--- config.mk ---
export PLATFORM = ihp-sg13g2
export DESIGN_NAME = simon_key_schedule
export DESIGN_NICKNAME = d
export VERILOG_FILES = /design/src/rtl/simon_pkg.sv /design/src/rtl/simon_key_round.sv /design/src/rtl/simon_key_schedule.sv
export SDC_FILE = /design/constraint.sdc
export NUM_CORES = 2
export LEC_CHECK = 0
export BUFFER_PORTS_ARGS = -buffer_cell sg13g2_buf_2
export CAP_MARGIN = 10
export CORE_MARGIN = 25
export CORE_UTILIZATION = 50
export CTS_CLUSTER_DIAMETER = 80
export DETAILED_ROUTE_END_ITERATION = 10
export GPL_ROUTABILITY_DRIVEN = 0
export PLACE_DENSITY = 0.68
export SYNTH_ARGS = -nofsm -noshare
export SYNTH_HDL_FRONTEND = slang
export SYNTH_SLANG_ARGS = --single-unit
--- constraint.sdc ---
create_clock -name clk -period 2.7 [get_ports clk]
set_input_delay 0.405 -clock clk [delete_from_list [all_inputs] [get_ports clk]]
set_output_delay 0.405 -clock clk [all_outputs]
set_load 0.005 [all_outputs]
--- src/rtl/simon_pkg.sv ---
// Shared SIMON definitions: z-sequences, key-schedule state encoding and the
// standard (N,M,T,J) parameter sets.
package simon_pkg;

    typedef enum logic [1:0] {
        IDLE,
        EXPAND,
        READY
    } key_state_t;

    typedef struct packed {
        int unsigned n;
        int unsigned m;
        int unsigned t;
        int unsigned j;
    } simon_cfg_t;

    localparam int NUM_CFGS = 10;

    localparam simon_cfg_t SIMON_CFGS [NUM_CFGS] = '{
        '{16, 4, 32, 0},
        '{24, 3, 36, 0},
        '{24, 4, 36, 1},
        '{32, 3, 42, 2},
        '{32, 4, 44, 3},
        '{48, 2, 52, 2},
        '{48, 3, 54, 3},
        '{64, 2, 68, 2},
        '{64, 3, 69, 3},
        '{64, 4, 72, 4}
    };

    // Written exactly as published, so sequence bit 0 is the literal's MSB.
    localparam logic [61:0] Z_SEQ [5] = '{
        62'b11111010001001010110000111001101111101000100101011000011100110,
        62'b10001110111110010011000010110101000111011111001001100001011010,
        62'b10101111011100000011010010011000101000010001111110010110110011,
        62'b11011011101011000110010111100000010010001010011100110100001111,
        62'b11010001111001101011011000100000010111000011001010010011101111
    };

    function automatic logic z_bit(input logic [61:0] z, input logic [5:0] idx);
        return z[6'd61 - idx];
    endfunction

endpackage

--- src/rtl/simon_key_round.sv ---
// One step of the SIMON key expansion: derives k[i] from k[i-1], k[i-3],
// k[i-M] and the current z-sequence bit.
module simon_key_round #(
    parameter int N = 16,
    parameter int M = 4
) (
    input  logic [N-1:0] i_km1,
    input  logic [N-1:0] i_km3,
    input  logic [N-1:0] i_kmM,
    input  logic         i_z,
    output logic [N-1:0] o_next
);

    localparam logic [N-1:0] C = {{(N-2){1'b1}}, 2'b00};

    logic [N-1:0] w_tmp;

    always_comb begin
        w_tmp = {i_km1[2:0], i_km1[N-1:3]};
        if (M == 4) begin
            w_tmp = w_tmp ^ i_km3;
        end
        w_tmp  = w_tmp ^ {w_tmp[0], w_tmp[N-1:1]};
        o_next = C ^ {{(N-1){1'b0}}, i_z} ^ i_kmM ^ w_tmp;
    end

endmodule

--- src/rtl/simon_key_schedule.sv ---
// SIMON round-key expansion and storage: captures the master key on loadKEY,
// expands one word per cycle into a T-entry buffer and serves registered reads.
module simon_key_schedule
    import simon_pkg::*;
#(
    parameter int N = 16,
    parameter int M = 4,
    parameter int T = 32,
    parameter int J = 0
) (
    input  logic                clk,
    input  logic                nR,
    input  logic                loadKEY,
    input  logic [M-1:0][N-1:0] KEY,
    input  logic [7:0]          rdIDX,
    output logic [N-1:0]        rKEY,
    output logic                keyBUSY,
    output logic                keyREADY,
    output logic                keyDONE
);

    generate
        if (T > 255 || T <= M) begin : g_bad_t
            $error("simon_key_schedule: T must satisfy M < T <= 255");
        end
        if (M < 2 || M > 4) begin : g_bad_m
            $error("simon_key_schedule: M must be 2, 3 or 4");
        end
        if (J < 0 || J > 4) begin : g_bad_j
            $error("simon_key_schedule: J must be 0 to 4");
        end
    endgenerate

    localparam int          IW    = (T > 1) ? $clog2(T) : 1;
    localparam logic [7:0]  T8    = 8'(T);
    localparam logic [7:0]  M8    = 8'(M);
    localparam logic [7:0]  LAST8 = 8'(T - 1);
    localparam logic [61:0] ZJ    = Z_SEQ[J];

    key_state_t   r_state;
    key_state_t   w_nextState;
    logic [7:0]   r_idx;
    logic [5:0]   r_zIdx;
    logic [N-1:0] r_buf [T];
    logic         r_done;

    logic         w_last;
    logic         w_z;
    logic [7:0]   w_i1;
    logic [7:0]   w_i3;
    logic [7:0]   w_iM;
    logic [N-1:0] w_km1;
    logic [N-1:0] w_km3;
    logic [N-1:0] w_kmM;
    logic [N-1:0] w_next;

    assign w_last = (r_state == EXPAND) && (r_idx == LAST8);
    assign w_z    = z_bit(ZJ, r_zIdx);

    always_comb begin
        w_nextState = r_state;
        if (loadKEY) begin
            w_nextState = EXPAND;
        end else if (w_last) begin
            w_nextState = READY;
        end
    end

    always_ff @(posedge clk or negedge nR) begin
        if (!nR) begin
            r_state <= IDLE;
        end else begin
            r_state <= w_nextState;
        end
    end

    // A load during the final expansion edge restarts the run, so it also suppresses keyDONE.
    always_ff @(posedge clk or negedge nR) begin
        if (!nR) begin
            r_idx  <= '0;
            r_zIdx <= '0;
            r_done <= 1'b0;
        end else begin
            r_done <= w_last && !loadKEY;
            if (loadKEY) begin
                r_idx  <= M8;
                r_zIdx <= '0;
            end else if (r_state == EXPAND) begin
                r_idx  <= r_idx + 8'd1;
                r_zIdx <= (r_zIdx == 6'd61) ? 6'd0 : r_zIdx + 6'd1;
            end
        end
    end

    always_comb begin
        w_i1  = r_idx - 8'd1;
        w_i3  = r_idx - 8'd3;
        w_iM  = r_idx - M8;
        w_km1 = (w_i1 < T8) ? r_buf[w_i1[IW-1:0]] : '0;
        w_km3 = (M == 4 && w_i3 < T8) ? r_buf[w_i3[IW-1:0]] : '0;
        w_kmM = (w_iM < T8) ? r_buf[w_iM[IW-1:0]] : '0;
    end

    simon_key_round #(
        .N(N),
        .M(M)
    ) u_round (
        .i_km1 (w_km1),
        .i_km3 (w_km3),
        .i_kmM (w_kmM),
        .i_z   (w_z),
        .o_next(w_next)
    );

    always_ff @(posedge clk or negedge nR) begin
        if (!nR) begin
            for (int k = 0; k < T; k++) begin
                r_buf[k] <= '0;
            end
        end else if (loadKEY) begin
            for (int k = 0; k < M; k++) begin
                r_buf[k] <= KEY[k];
            end
        end else if (r_state == EXPAND) begin
            r_buf[r_idx[IW-1:0]] <= w_next;
        end
    end

    always_ff @(posedge clk or negedge nR) begin
        if (!nR) begin
            rKEY <= '0;
        end else begin
            rKEY <= (rdIDX < T8) ? r_buf[rdIDX[IW-1:0]] : '0;
        end
    end

    assign keyBUSY  = (r_state == EXPAND);
    assign keyREADY = (r_state == READY);
    assign keyDONE  = r_done;

endmodule
==> run summary <==
Seq. cell area -> 26,700 um2
Final Setup Violations -> 0
vias in the first global route -> 38.2k
utilization of the core after routing -> 55.1%
Final HPWL DP -> 188 mm
post-synth cell types -> 38
largest stage delay on the critical path -> 290 ps
wire per inst -> 45.6 um
clk slew on worst S/H paths -> 20 ps
drt initial violations -> 4,524
Tcrit/Tclk final -> 99.3%
Final ANT Viol Nets -> 0
sequential share of power -> 40.0%
Pleak -> 4890 nW
critical path endpoint -> r_buf[400]
Port Buffer Count -> 93
TritonCTS clock tree -> built
Clock Sinks -> 545
crit path time final -> 2680 ps
worst-path maximum fanout -> 8
critical path required time -> 2920 ps
sequential share of the synthesized area -> 34.3%
# IOs -> 94
Synthesized Nets -> 4,872
Tapcells -> 0
worst min path class -> input port to flop
synthesized area per cell -> 16.2 um2
Ys Warns -> 1
layout net count -> 5,185
Area growth syn-to-layout -> 8.61%
Max Freq -> 373 MHz
design internal power -> 23.8 mW
worst-margin pin slew -> 619 ps
most frequent cells in the layout -> o21ai_1 (785), buf_1 (652), nand2_1 (649)
non-filler cells, final -> 5,126
clk buf depth -> 3
crit start category -> flop
filler instances -> 8,222
Clock power frac -> 24.7%
switching part of the total -> 29.0%
first-pass GRT wire length -> 327 mm
relative slew slack -> 75.3%
Syn Std Cell Area -> 77,800 um2
row cnt -> 103
initial antenna violation count -> 1
status -> finished, violations left
Finished Cell Area -> 84,500 um2
die area -> 198,000 um2
area of the multi-input gates -> 41,500 um2
Starting Density -> 50.7%
top_reg_cell synth -> dfrbpq_1
Register-to-Register Path Depth -> 16
core area -> 153,000 um2
Overall Global Routing Usage -> 14.8%
MaxCap Viol Count -> 0
Yosys reg bits -> 545
crit-path leading delay family -> buffers and inverters
die width -> 445 um
Inst Count DP -> 4,983
Mapped Cells -> 4,797
Crit-path slowest cell -> a21oi_1
CP Cell Sequence -> buf_8, buf_8, nor3_1, buf_2, nand3_1, buf_1, a21o_1, a21oi_1, a221oi_1, xnor2_1, buf_1, xnor2_1, xnor2_1, buf_2, buf_8, o21ai_1
Num CTS Buffers -> 91
Crit Path Category -> flop to flop
Setup WS pre-CTS -> -72.3 ps
max-fanout violation count -> 1
DRC viols -> 0
total number of vias -> 41.2k
Via density -> 8.04
reg2reg start -> r_idx[3]
CTS H-Tree Depth -> 4
commonest non-fill, non-tap cell in the layout -> o21ai_1
Placed Area -> 79,200 um2
CP startpoint -> r_idx[3]
Slew Limit Fails -> 0
CP Capture Type -> flop
Gate power share -> 35.4%
final worst setup slack -> 18.4 ps
Root Driver -> buf_16
Antenna Cells -> 0
Worst R2R Setup Slack -> 20 ps
largest net degree at the start of global routing -> 17
share of cells above drive strength 1 -> 12.6%
CP Depth -> 16
setup TNS -> 0 ps
CP bufs+invs -> 7
Clock Skew -> 13.9 ps
FF-to-FF End -> r_buf[400]
P_sw -> 9.74 mW
pwr/cell area -> 397 nW/um2
Worst-Skew Late Latency -> 350 ps
Final Hold Fails -> 0
first-pass detailed-route iteration total -> 5
Detailed Route WL -> 234 mm
arrival time worst endpoint -> 2900 ps
Die Ht -> 445 um
GR Overflow Total -> 0
failing checks -> fanout limit
maximum VDD drop -> 14.2 mV
-- how the worst min path moves through the flow --
| stage | startpoint | endpoint | slack [ps] | cells past startpoint |
|---|---|---|---|---|
| after global placement | r_state[1] | r_state[1] | 300 | 2 |
| after global routing | KEY[18] | r_buf[482] | 160 | 3 |
| final | KEY[19] | r_buf[483] | 230 | 3 |
| after detailed placement | r_buf[57] | r_buf[57] | 300 | 2 |
| after floorplan | r_buf[204] | r_buf[204] | 280 | 2 |
| after CTS | KEY[18] | r_buf[482] | 140 | 3 |
-- layer usage --
| metal | global-route usage, % | up-vias | routed length [um] |
|---|---|---|---|
| Metal2 | 33.5 | 19600 | 96800 |
| Metal4 | 1.95 | 242 | 28500 |
| Metal5 | 0.483 | - | 3480 |
| Metal1 | - | 18200 | - |
| Metal3 | 24.4 | 3192 | 105000 |
-- synthesized netlist by cell type (all sizes together), types with 67 or more instances --
cell,n,share of area [%]
nand2,655,6.1
nand3,93,1.1
a22oi,141,2.0
a221oi,93,1.7
inv,67,0.47
dfrbpq,545,34
mux2,214,5.0
nor2,186,1.7
a21oi,207,2.4
o21ai,785,9.1
mux4,341,17
nand2b,152,1.8
buf,936,12
-- stage by stage --
stage	power, mW	hold WS (ps)
after floorplan	21.3	280
after global placement	24.7	301
after detailed placement	24.8	304
after CTS	33.1	144
after global routing	34.5	161
final	33.5	235
-- worst reg2reg max path: stages (launching register included) --
cell and delay [ps]:
dfrbpq_1 210, buf_8 120, buf_8 100, nor3_1 100, buf_2 150, nand3_1 170, buf_1 120, a21o_1 260
a21oi_1 290, a221oi_1 150, xnor2_1 170, buf_1 130, xnor2_1 110, xnor2_1 140, buf_2 170, buf_8 110
o21ai_1 60
-- logic make-up after synthesis --
logic type | share of synthesized area [%]
muxes | 21.7
DFF | 34.3
and+or+nand+nor | 14.4
buffers and inverters | 12.5
xor gates and xnor gates | 1.42
AOI/OAI and AO/OA | 15.7
-- registers in the layout, summed over array words and instances, names as in the netlist --
| register | flops |
|---|---|
| keyDONE | 1 |
| rKEY | 16 |
| r_buf | 512 |
| r_idx | 8 |
| r_state | 2 |
| r_zIdx | 6 |
-- power by group through the flow --
stage	clock network, mW	registers (mW)	logic [mW]
after CTS	8.23	13.3	11.5
final	8.27	13.4	11.9
after floorplan	0	12.5	8.72
after global routing	8.53	13.5	12.5
after detailed placement	0	13.4	11.4
after global placement	0	13.4	11.3
-- layout make-up --
cell class | instances | area share (%)
Multi-Input combinational cell | 3249 | 49.1
Timing Repair Buffer | 1156 | 13.3
Clock inverter | 4 | 0.0343
Clock buffer | 105 | 5.58
Sequential cell | 545 | 31.6
Inverter | 67 | 0.434
-- what timing repair did --
item | 4_1_cts | 5_1_grt
hold buffers | 0 | 0
gates resized for setup | 6 | 69
endpoints found under the hold margin | 0 | 0
pin swaps | 3 | 31
setup buffers | 8 | 26
setup endpoints to repair | 49 | 481
No activity file was read; power rests on OpenSTA's default activity.
